<file path="src/rtl/fp_ctrl_pkg.sv">
// Shared types and default sizing for the forward_pass run controller.
package fp_ctrl_pkg;

  localparam int unsigned NMaxDefault  = 8;
  localparam int unsigned AddrWDefault = 12;
  localparam int unsigned TmoWDefault  = 16;

  typedef enum logic [2:0] {
    StIdle,
    StLaunch,
    StWait,
    StFlush,
    StFin
  } state_e;

endpackage

</file>
<file path="src/rtl/fp_tmo_cnt.sv">
// Per-run cycle counter; expired flags the cycle in which the count reaches limit.
module fp_tmo_cnt #(
  parameter int unsigned TMO_W = 16
) (
  input  logic             clk,
  input  logic             rst_n,
  input  logic             clear,
  input  logic             enable,
  input  logic [TMO_W-1:0] limit,
  output logic             expired
);

  logic [TMO_W-1:0] cnt_q;

  always_ff @(posedge clk or negedge rst_n) begin
    if (!rst_n) begin
      cnt_q <= '0;
    end else if (clear) begin
      cnt_q <= '0;
    end else if (enable && (cnt_q != '1)) begin
      cnt_q <= cnt_q + TMO_W'(1);
    end
  end

  // cnt_q counts completed cycles, so limit-1 marks the limit-th cycle of the run.
  assign expired = enable && (limit != '0) && (cnt_q == limit - TMO_W'(1));

endmodule

</file>
<file path="src/rtl/fp_run_ctrl.sv">
// Sequences a batch of forward_pass inferences, collecting class results and
// relocating the image window for each run.
module fp_run_ctrl
  import fp_ctrl_pkg::*;
#(
  parameter int unsigned N_MAX  = NMaxDefault,
  parameter int unsigned ADDR_W = AddrWDefault,
  parameter int unsigned TMO_W  = TmoWDefault
) (
  input  logic               ap_clk,
  input  logic               ap_rst_n,
  input  logic               cmd_start,
  input  logic               cmd_abort,
  input  logic [3:0]         cfg_batch,
  input  logic [ADDR_W-1:0]  cfg_stride,
  input  logic [TMO_W-1:0]   cfg_timeout,
  output logic               fp_ap_start,
  input  logic               fp_ap_ready,
  input  logic               fp_ap_done,
  input  logic [3:0]         fp_ap_return,
  output logic               fp_rst,
  input  logic [ADDR_W-1:0]  fp_addr,
  output logic [ADDR_W-1:0]  mem_addr,
  output logic               busy,
  output logic               done_irq,
  output logic               err_cfg,
  output logic               err_tmo,
  output logic [3:0]         run_idx,
  output logic [4*N_MAX-1:0] results
);

  state_e             state_q, state_d;
  logic [3:0]         batch_q, batch_d;
  logic [ADDR_W-1:0]  stride_q, stride_d;
  logic [TMO_W-1:0]   timeout_q, timeout_d;
  logic [ADDR_W-1:0]  base_q, base_d;
  logic [3:0]         run_idx_q, run_idx_d;
  logic [4*N_MAX-1:0] results_q, results_d;
  logic               err_cfg_q, err_cfg_d;
  logic               err_tmo_q, err_tmo_d;
  logic               flush_cnt_q, flush_cnt_d;
  logic               fp_rst_q;

  logic cfg_ok;
  logic tmo_clear;
  logic tmo_enable;
  logic tmo_expired;

  assign cfg_ok     = (cfg_batch != 4'd0) && ({1'b0, cfg_batch} <= 5'(N_MAX));
  assign tmo_enable = (state_q == StLaunch) || (state_q == StWait);

  fp_tmo_cnt #(
    .TMO_W (TMO_W)
  ) u_tmo_cnt (
    .clk     (ap_clk),
    .rst_n   (ap_rst_n),
    .clear   (tmo_clear),
    .enable  (tmo_enable),
    .limit   (timeout_q),
    .expired (tmo_expired)
  );

  always_comb begin
    state_d     = state_q;
    batch_d     = batch_q;
    stride_d    = stride_q;
    timeout_d   = timeout_q;
    base_d      = base_q;
    run_idx_d   = run_idx_q;
    results_d   = results_q;
    err_cfg_d   = err_cfg_q;
    err_tmo_d   = err_tmo_q;
    flush_cnt_d = flush_cnt_q;
    tmo_clear   = 1'b0;

    unique case (state_q)
      StIdle: begin
        if (cmd_start) begin
          if (cfg_ok) begin
            batch_d   = cfg_batch;
            stride_d  = cfg_stride;
            timeout_d = cfg_timeout;
            base_d    = '0;
            run_idx_d = '0;
            results_d = '0;
            err_cfg_d = 1'b0;
            err_tmo_d = 1'b0;
            tmo_clear = 1'b1;
            state_d   = StLaunch;
          end else begin
            err_cfg_d = 1'b1;
          end
        end
      end
      StLaunch, StWait: begin
        // Abort beats completion, completion beats timeout.
        if (cmd_abort) begin
          flush_cnt_d = 1'b0;
          state_d     = StFlush;
        end else if (fp_ap_done) begin
          for (int unsigned i = 0; i < N_MAX; i++) begin
            if (run_idx_q == 4'(i)) begin
              results_d[4*i +: 4] = fp_ap_return;
            end
          end
          run_idx_d = run_idx_q + 4'd1;
          base_d    = base_q + stride_q;
          if (run_idx_q + 4'd1 == batch_q) begin
            state_d = StFin;
          end else begin
            tmo_clear = 1'b1;
            state_d   = StLaunch;
          end
        end else if (tmo_expired) begin
          err_tmo_d   = 1'b1;
          flush_cnt_d = 1'b0;
          state_d     = StFlush;
        end else if ((state_q == StLaunch) && fp_ap_ready) begin
          state_d = StWait;
        end
      end
      StFlush: begin
        if (flush_cnt_q) begin
          state_d = StIdle;
        end else begin
          flush_cnt_d = 1'b1;
        end
      end
      StFin: begin
        state_d = StIdle;
      end
      default: begin
        state_d = StIdle;
      end
    endcase
  end

  always_ff @(posedge ap_clk or negedge ap_rst_n) begin
    if (!ap_rst_n) begin
      state_q     <= StIdle;
      batch_q     <= '0;
      stride_q    <= '0;
      timeout_q   <= '0;
      base_q      <= '0;
      run_idx_q   <= '0;
      results_q   <= '0;
      err_cfg_q   <= 1'b0;
      err_tmo_q   <= 1'b0;
      flush_cnt_q <= 1'b0;
      fp_rst_q    <= 1'b1;
    end else begin
      state_q     <= state_d;
      batch_q     <= batch_d;
      stride_q    <= stride_d;
      timeout_q   <= timeout_d;
      base_q      <= base_d;
      run_idx_q   <= run_idx_d;
      results_q   <= results_d;
      err_cfg_q   <= err_cfg_d;
      err_tmo_q   <= err_tmo_d;
      flush_cnt_q <= flush_cnt_d;
      fp_rst_q    <= (state_d == StFlush);
    end
  end

  assign fp_ap_start = (state_q == StLaunch);
  assign fp_rst      = fp_rst_q;
  assign mem_addr    = fp_addr + base_q;
  assign busy        = (state_q != StIdle);
  assign done_irq    = (state_q == StFin);
  assign err_cfg     = err_cfg_q;
  assign err_tmo     = err_tmo_q;
  assign run_idx     = run_idx_q;
  assign results     = results_q;

endmodule
</file>
<file path="config.mk">
export PLATFORM = ihp-sg13g2
export DESIGN_NAME = fp_run_ctrl
export DESIGN_NICKNAME = d
export VERILOG_FILES = /design/src/rtl/fp_ctrl_pkg.sv /design/src/rtl/fp_tmo_cnt.sv /design/src/rtl/fp_run_ctrl.sv
export SDC_FILE = /design/constraint.sdc
export NUM_CORES = 1
export LEC_CHECK = 0
export BUFFER_PORTS_ARGS = -buffer_cell sg13g2_buf_1
export CAP_MARGIN = 20
export CORE_MARGIN = 22
export CORE_UTILIZATION = 58
export DETAILED_ROUTE_END_ITERATION = 6
export GPL_TIMING_DRIVEN = 0
export HOLD_SLACK_MARGIN = 0.1
export PLACE_DENSITY = 0.8
export RECOVER_POWER = 25
export SLEW_MARGIN = 20
export SYNTH_ARGS = -nofsm -noshare
export SYNTH_HDL_FRONTEND = slang
export SYNTH_HIERARCHICAL = 1
export SYNTH_SLANG_ARGS = --single-unit
export TNS_END_PERCENT = 50
</file>
<file path="constraint.sdc">
create_clock -name ap_clk -period 2.2 [get_ports ap_clk]
set_input_delay 0.44 -clock ap_clk [delete_from_list [all_inputs] [get_ports ap_clk]]
set_output_delay 0.44 -clock ap_clk [all_outputs]
set_load 0.01 [all_outputs]
</file>
<file path="ihp-sg13g2_excerpts/config.mk">
# Excerpt of ihp-sg13g2/config.mk
# A value set with ?= is a default, which the design's own settings replace.
export DONT_USE_CELLS += \
sg13g2_lgcp_1 \
sg13g2_sighold \
sg13g2_slgcp_1 \
sg13g2_dfrbp_2
export IO_PLACER_V ?= Metal2
export IO_PLACER_H ?= Metal3
export MIN_ROUTING_LAYER    ?= Metal2
export MAX_ROUTING_LAYER    ?= Metal5
</file>
<file path="ihp-sg13g2_excerpts/tech.lef">
# Excerpt of ihp-sg13g2/lef/sg13g2_tech.lef
LAYER Metal2
  TYPE ROUTING ;
  DIRECTION VERTICAL ;
  PITCH 0.48 ;
  WIDTH 0.20 ;
END Metal2
LAYER Metal3
  TYPE ROUTING ;
  DIRECTION HORIZONTAL ;
  PITCH 0.42 ;
  WIDTH 0.20 ;
END Metal3
LAYER Metal4
  TYPE ROUTING ;
  DIRECTION VERTICAL ;
  PITCH 0.48 ;
  WIDTH 0.20 ;
END Metal4
LAYER Metal5
  TYPE ROUTING ;
  DIRECTION HORIZONTAL ;
  PITCH 0.42 ;
  WIDTH 0.20 ;
END Metal5
# Excerpt of ihp-sg13g2/lef/sg13g2_stdcell.lef
SITE CoreSite
  CLASS CORE ;
  SIZE 0.48 BY 3.78 ;
END CoreSite
</file>
<file path="ihp-sg13g2_excerpts/setRC.tcl">
# Excerpt of ihp-sg13g2/setRC.tcl
# kohm/um and pF/um, for estimates until the routed wires are extracted.
set_layer_rc -layer Metal2 -resistance 2.53519E-03 -capacitance 1.69121E-04
set_layer_rc -layer Metal3 -resistance 1.54329E-03 -capacitance 1.82832E-04
set_layer_rc -layer Metal4 -resistance 6.31424E-04 -capacitance 1.66454E-04
set_layer_rc -layer Metal5 -resistance 6.84051E-04 -capacitance 8.57431E-05
set_wire_rc -signal -resistance 2.07259E-03 -capacitance 1.73072E-04
set_wire_rc -clock -resistance 2.48603E-03 -capacitance 1.44812E-04
</file>
<file path="ihp-sg13g2_excerpts/cells.lib">
/* An excerpt, not the whole library; the values are those that the flow read. Cells: for some kinds
   of gate, the type with the most total area after synthesis. It also covers part of the worst
   setup path after synthesis. Delay tables are given for some arcs of that path, cut to the rows
   and columns near its slews and loads. Where several tables fit an arc's edges, the slowest sets
   its delay; tables that set no delay on this path are left out. The other tables are samples, cut
   to their first index points. Everything else is left out. */
/* ihp-sg13g2/lib/sg13g2_stdcell_typ_1p20V_25C.lib */
library (sg13g2_stdcell_typ_1p20V_25C) {
  delay_model : table_lookup;
  capacitive_load_unit (1,pf);
  leakage_power_unit : "1pW";
  time_unit : "1ns";
  voltage_unit : "1V";
  nom_temperature : 25;
  nom_voltage : 1.2;
  operating_conditions (sg13g2_stdcell_typ_1p20V_25C) {
    process : 1;
    temperature : 25;
    voltage : 1.2;
  }
  lu_table_template (TIMING_DELAY_7x7ds1) {
    variable_1 : input_net_transition;
    variable_2 : total_output_net_capacitance;
  }
  power_lut_template (passive_POWER_7x1ds1) {
    variable_1 : input_transition_time;
  }
  cell (sg13g2_a221oi_1) {
    area : 14.5152;
    pin (Y) {
      direction : "output";
      function : "!((A1*A2)+(B1*B2)+C1)";
      max_capacitance : 0.3;
      timing () {
        related_pin : "B2";
        timing_sense : negative_unate;
        timing_type : combinational;
        when : "(A1 * !A2 * B1 * !C1)";
        cell_rise (TIMING_DELAY_7x7ds1) {
          index_1 ("0.0186, 0.0966");
          index_2 ("0.001, 0.0234");
          values ( \
            "0.107336, 0.3069", \
            "0.136267, 0.33759" \
          );
        }
      }
    }
    pin (A1) {
      direction : "input";
      capacitance : 0.00296655;
    }
    pin (A2) {
      direction : "input";
      capacitance : 0.00300247;
    }
    pin (B1) {
      direction : "input";
      capacitance : 0.00292453;
    }
    pin (B2) {
      direction : "input";
      capacitance : 0.00302059;
    }
    pin (C1) {
      direction : "input";
      capacitance : 0.0028559;
    }
  }
  cell (sg13g2_dfrbpq_1) {
    area : 48.9888;
    cell_leakage_power : 510.516;
    pin (Q) {
      direction : "output";
      function : "IQ";
      max_capacitance : 0.3;
    }
    pin (CLK) {
      direction : "input";
      capacitance : 0.00276968;
      internal_power () {
        rise_power (passive_POWER_7x1ds1) {
          index_1 ("0.0186, 0.0966, 0.174");
          values ( \
            "0.0110468, 0.0106605, 0.0106869" \
          );
        }
      }
    }
    pin (D) {
      direction : "input";
      capacitance : 0.00141962;
    }
    pin (RESET_B) {
      direction : "input";
      capacitance : 0.00508666;
    }
    ff (IQ,IQN) {
      clear : "RESET_B'";
      clocked_on : "CLK";
      next_state : "D";
    }
  }
  cell (sg13g2_mux2_1) {
    area : 18.144;
    cell_leakage_power : 246.339;
    pin (X) {
      direction : "output";
      function : "(!S*A0)+(S*A1)";
      max_capacitance : 0.3;
    }
    pin (A0) {
      direction : "input";
      capacitance : 0.00278055;
    }
    pin (A1) {
      direction : "input";
      capacitance : 0.00288461;
    }
    pin (S) {
      direction : "input";
      capacitance : 0.00505031;
    }
  }
  cell (sg13g2_nor2_1) {
    area : 7.2576;
    cell_leakage_power : 82.9235;
    pin (Y) {
      direction : "output";
      function : "!(A+B)";
      max_capacitance : 0.3;
    }
    pin (A) {
      direction : "input";
      capacitance : 0.00304068;
    }
    pin (B) {
      direction : "input";
      capacitance : 0.00291906;
    }
  }
  cell (sg13g2_nor3_2) {
    area : 16.3296;
    pin (Y) {
      direction : "output";
      function : "!(A+B+C)";
      max_capacitance : 0.6;
      timing () {
        related_pin : "B";
        timing_sense : negative_unate;
        timing_type : combinational;
        cell_rise (TIMING_DELAY_7x7ds1) {
          index_1 ("0.0186, 0.0966");
          index_2 ("0.001, 0.0468");
          values ( \
            "0.0646975, 0.269395", \
            "0.0892436, 0.298488" \
          );
        }
      }
    }
    pin (A) {
      direction : "input";
      capacitance : 0.00575969;
    }
    pin (B) {
      direction : "input";
      capacitance : 0.0057518;
    }
    pin (C) {
      direction : "input";
      capacitance : 0.00557185;
    }
  }
  cell (sg13g2_or3_1) {
    area : 12.7008;
    pin (X) {
      direction : "output";
      function : "(A+B+C)";
      max_capacitance : 0.3;
      timing () {
        related_pin : "B";
        timing_sense : positive_unate;
        timing_type : combinational;
        cell_rise (TIMING_DELAY_7x7ds1) {
          index_1 ("0.174, 0.3294");
          index_2 ("0.001, 0.0234");
          values ( \
            "0.126526, 0.195142", \
            "0.163857, 0.234807" \
          );
        }
      }
    }
    pin (A) {
      direction : "input";
      capacitance : 0.00259423;
    }
    pin (B) {
      direction : "input";
      capacitance : 0.00252763;
    }
    pin (C) {
      direction : "input";
      capacitance : 0.00240308;
    }
  }
  cell (sg13g2_xnor2_1) {
    area : 14.5152;
    cell_leakage_power : 194.767;
    pin (Y) {
      direction : "output";
      function : "!(A^B)";
      max_capacitance : 0.3;
      timing () {
        related_pin : "A";
        timing_sense : positive_unate;
        timing_type : combinational;
        when : "B";
        cell_fall (TIMING_DELAY_7x7ds1) {
          index_1 ("0.0186, 0.0966, 0.174");
          index_2 ("0.001, 0.0234, 0.039");
          values ( \
            "0.071193, 0.16795, 0.232227", \
            "0.106734, 0.203694, 0.26812", \
            "0.130174, 0.227612, 0.291968" \
          );
        }
      }
    }
    pin (A) {
      direction : "input";
      capacitance : 0.00562179;
    }
    pin (B) {
      direction : "input";
      capacitance : 0.00508831;
    }
  }
}
</file>
# Yosys cells after proc, flatten, opt, wreduce, memory -nomap -nowiden
# Index checks and enable logic that the tools add are counted.
# word_totals
output_inout_bits	54
ff_bits	103
wordCells	135
# classes
add_sub_neg	5
eq_ne	31
n_reduce_logical	28
mux	51
order_cmp	1
# ops
op	n
$mux 32	4
$pmux 32 s2	1
$reduce_and 6->1	9
$mux 12	4
$mux 4	12
$mux 16	2
$ne 2x2->1 const B	14
$add 12x12->12	2
$mux 3	8
$pmux 12 s2	1
$add 16x1->16 const B	1
$eq 16x16->1	1
$eq 4x3->1 const B	4
$ne 16x16->1 const B	1
$reduce_bool 16->1	1
$sub 16x1->16 const B	1
$mux 1	14
$eq 3x2->1 const B	3
$pmux 3 s3	1
$eq 4x2->1 const B	2
$pmux 4 s2	1
$ne 3x3->1 const B	2
$pmux 1 s2	3
$reduce_and 3->1	2
16 further kinds	22

# Depth between registers and ports, before layout
# depth
depth_word	9
ltp_mapped	13
depth_no_buf	12

# Modules after synthesis
# Netlist, hierarchy kept.
# by_module_without_submodules
module	cells_each	area_each_um2	n_inst
fp_run_ctrl	498	8859.6	1
fp_tmo_cnt	161	2306.0	1

# Least setup slack after synthesis
# No wires, ideal clock.
# synth_timing
kind	input to output
startpoint	input port fp_addr[0]
endpoint	output port mem_addr[9]
path_buffers	0
stages	9
arrival_ns	1.506
slack_ns	0.254
path_cell_list	nand3_1 a221oi_1 or3_1 a221oi_1 nor3_2 a21o_1 a21o_1 o21ai_1 xnor2_1
# synth_between
elab_chain_cells	1
# synth_rtl
element	line	text
start, declared	fp_run_ctrl.sv:22	input logic [ADDR_W-1:0] fp_addr,
$add 12x12->12	fp_run_ctrl.sv:168	assign mem_addr = fp_addr + base_q;
end, declared	fp_run_ctrl.sv:23	output logic [ADDR_W-1:0] mem_addr,
# Every way passes these cells.

# Worst setup path in the final report
# layout_timing
startpoint	input port fp_addr[0]
endpoint	output port mem_addr[11]
# The elaborated chain is that of the path after synthesis.

# Use of the excerpt's cells after synthesis
# synth_cell_usage
cell_type	n	area_um2
dfrbpq_1	103	5045.8
mux2_1	66	1197.5
xnor2_1	47	682.2
nor2_1	61	442.7
a221oi_1	7	101.6
or3_1	7	88.9
nor3_2	3	49.0
types not in the excerpt (30)	365	3557.8
total	659	11165.6

# Slew, load and delay along the worst setup path after synthesis
# No wires, ideal clock.
# synth_launch
kind	input to output
input_arrival_ns	0.4400
# synth_path_arcs
cell_type	pins	edge_in_out	in_slew_ns	load_cap_pF	arc_delay_ns	out_arrival_ns
nand3_1	C -> Y	rise -> fall	0.0000	0.0060	0.0807	0.5207
a221oi_1	B2 -> Y	fall -> rise	0.0744	0.0086	0.1959	0.7166
or3_1	B -> X	rise -> rise	0.1769	0.0056	0.1414	0.8580
a221oi_1	A2 -> Y	rise -> fall	0.0391	0.0058	0.0854	0.9434
nor3_2	B -> Y	fall -> rise	0.0825	0.0089	0.1209	1.0643
a21o_1	A1 -> X	rise -> rise	0.0972	0.0120	0.1517	1.2160
a21o_1	A2 -> X	rise -> rise	0.0640	0.0033	0.1113	1.3273
o21ai_1	B1 -> Y	rise -> fall	0.0301	0.0056	0.0536	1.3809
xnor2_1	A -> Y	fall -> fall	0.0508	0.0100	0.1248	1.5057
# synth_capture
arrival_ns	1.5057
t_required_ns	1.7600
slack_ns	0.2543

==> results.sh <==
export IMPL_status="finished, violations left"
export IMPL_violations="max-fanout violations, negative setup slack"
export IMPL_layout_nets=907
export IMPL_ys_ff_latch=103
export IMPL_ys_top_cells_by_count="103 x dfrbpq_1, 66 x mux2_1, 61 x nor2_1, 47 x xnor2_1, 41 x o21ai_1"
export IMPL_drt_first_pass_iters=5
export IMPL_startpoint="fp_addr[0]"
export IMPL_fin_crit_sh_pct=106.4
export IMPL_cts_sinks=103
export IMPL_final_hold_viol_count=0
export IMPL_vias=5389
export IMPL_synth_comb_area_leader="simple AND/OR/NAND/NOR gates"
export IMPL_ant_nets=0
export IMPL_antenna_found_initial=0
export IMPL_hpwl_um=18470
export IMPL_cts_tree="built"
export IMPL_synth_compound_area_share_pct=9.618
export IMPL_cp_required_ps=1760
export IMPL_synth_top_area_share_pct=45.19
export IMPL_post_route_cell_area_um2=12910
export IMPL_synth_cell_types=37
export IMPL_reg2reg_slack_ps=10
export IMPL_grt_setup_unrepaired="yes"
export IMPL_vias_per_cell=6.266
export IMPL_fmax_ghz=0.4271
export IMPL_cts_clk_slew_worst_paths_ps=40
export IMPL_wl_um=23590
export IMPL_hp_class="in -> reg"
export IMPL_synthXorXnorAreaFrac_pct=8.840
export IMPL_worstSetupStartpointType="input port"
export IMPL_yosys_top_cells_area="dfrbpq_1 45%, mux2_1 11%, xnor2_1 6.1%"
export IMPL_hold_path_depth=3
export IMPL_grt_overflow=0
export IMPL_synthCells=659
export IMPL_dieArea_um2=33400
export IMPL_synth_main_ff_cell="dfrbpq_1"
export IMPL_slew_violations=0
export IMPL_cellPowerDensity_nw_per_um2=619.1
export IMPL_synth_most_common_cell="dfrbpq_1"
export IMPL_worstHoldStart="cfg_stride[10]"
export IMPL_ys_seq_area_share_pct=45.19
export IMPL_cts_root_buf="buf_4"
export IMPL_areaGrowthSynthToFinish_pct=15.65
export IMPL_htree_levels=4
export IMPL_slew_headroom_pct=85.42
export IMPL_skew_ps=6.230
export IMPL_clock_path_buffers=2
export IMPL_tap_cells=0
export IMPL_r2r_start="timeout_q[0]"
export IMPL_final_core_util_pct=68.64
export IMPL_wire_per_inst_um=27.43
export IMPL_setup_viol=6
export IMPL_finalPower_mw=7.994
export IMPL_dpl_instance_area_um2=12200
export IMPL_synthesis_nets=713
export IMPL_reg2reg_depth=14
export IMPL_drt_iter0_markers=398
export IMPL_grt_util_all_layers_pct=9.421
export IMPL_whs_ps=267.5
export IMPL_r2r_end="fp_rst"
export IMPL_diodes=0
export IMPL_syn_area_um2=11170
export IMPL_port_buffers=105
export IMPL_cts_buffers=17
export IMPL_ios=108
export IMPL_core_area_um2=18810
export IMPL_drcViolationCount=0
export IMPL_crit_arrival_ps=1900
export IMPL_num_rows=36
export IMPL_period_needed_ps=2341
export IMPL_setup_ws_ps=-141.4
export IMPL_die_h_um=182.8
export IMPL_place_inst=802
export IMPL_grt_pass1_wl_um=35930
export IMPL_crit_fanout=4
export IMPL_final_layout_size_suffix_gt1_share_pct=8.023
export IMPL_grt_start_max_net_pins=17
export IMPL_initial_core_util_pct=59.36
export IMPL_fin_cells=860
export IMPL_synth_warnings=4
export IMPL_ir_drop_v=0.009332
export IMPL_synth_simple_gate_area_share_pct=20.02
export IMPL_n_fill_cell=896
export IMPL_yosys_mux_area_fraction_pct=10.72
export IMPL_gp_congestion=0.5297
export IMPL_syn_avg_cell_area_um2=16.94
export IMPL_endpoint="mem_addr[11]"
export IMPL_leakage_nw=445.8
export IMPL_drv_fanout=1
export IMPL_place_ws_ps=-160.9
export IMPL_maxCapViolations=0
export IMPL_insertion_delay_ps=340
export IMPL_die_w_um=182.8
export IMPL_cp_end_kind="output port"
export IMPL_synth_top_area_cell="dfrbpq_1"
export IMPL_worst_pin_slew_ps=365.7
export IMPL_setup_tns_ps=-587.3
export IMPL_path_class="in -> out"
export IMPL_first_global_vias=5274
state kept, by name, summed over array words and instances, names as in the netlist, 3 cells and up:
signal           cells
results             32
timeout_q           16
u_tmo_cnt/cnt_q     16
base_q              12
stride_q            12
batch_q              4
run_idx              4
state_q              3
cells in the final DEF (no fill, tap or decap), types with 2 or more instances in the layout:
cell and n:
buf_1 194, or2_2 3, or3_1 7, a21o_1 16
xnor2_1 47, and3_1 3, or2_1 6, o21ai_1 41
and2_1 19, nor3_2 4, nand4_1 9, inv_1 43
buf_4 7, a22oi_1 6, nor2b_1 12, xor2_1 21
nor2_2 8, a21oi_2 2, nor2_1 59, buf_2 12
nand2b_1 10, buf_8 20, nand3_1 18, and4_1 2
nor4_1 3, mux2_1 66, dfrbpq_1 101, a221oi_1 7
a21oi_1 32, nor3_1 25, dfrbpq_2 2, nor4_2 6
nand2_1 33, nand3b_1 7, or4_1 4
final cells by class:
| type | count | area [µm²] | area share (%) |
|---|---|---|---|
| multi-input cells | 480 | 5532 | 42.84 |
| flip-flops and latches | 103 | 5049 | 39.10 |
| repair buffers | 177 | 1310 | 10.14 |
| clock buffers | 17 | 391.9 | 3.035 |
| plain buffers | 39 | 388.3 | 3.007 |
| inverters | 35 | 192.3 | 1.489 |
| clock inverters | 9 | 48.99 | 0.3794 |
worst min-delay path by stage:
stage              endpoint
6_report       stride_q[10]
2_1_floorplan   flush_cnt_q
5_1_grt        stride_q[10]
4_1_cts        stride_q[10]
3_5_place_dp        err_tmo
3_3_place_gp        err_tmo
report_power, final:
part	total [mW]	internal [mW]	switching [mW]
registers	3.79	3.47	0.324
clock network	1.04	0.562	0.475
logic	3.16	1.48	1.68
critical path: stages:
cell      delay, ps
buf_1           100
nand3_1         150
a221oi_1        180
buf_2           130
buf_1            80
nor3_1           40
a221oi_1        100
nand3b_1        130
a22oi_1         130
o21ai_1         120
o21ai_1          80
xnor2_1         120
buf_2           100
layer usage:
| layer | vias to the layer above | GRT usage [%] | wire length, µm |
|---|---|---|---|
| Metal5 | - | 0 | 0 |
| Metal4 | 0 | 0.4198 | 1296 |
| Metal3 | 216 | 12.61 | 8883 |
| Metal2 | 2438 | 26.36 | 13410 |
| Metal1 | 2735 | - | - |
cell families after synthesis:
logic type,count (synthesis)
AOI/OAI and AO/OA,105
DFF,103
buffers and inverters,76
muxes,66
xor gates and xnor gates,68
and+or+nand+nor,241
timing repair:
item                                    in CTS  in global routing
endpoints found under the setup margin       8                 11
gates resized for setup                      9                 11
pin swaps                                    9                 11
cloned                                       0                  0
setup buffers                               24                 10
hold buffers                                 0                  0
No activity file was read; power rests on OpenSTA's default activity.
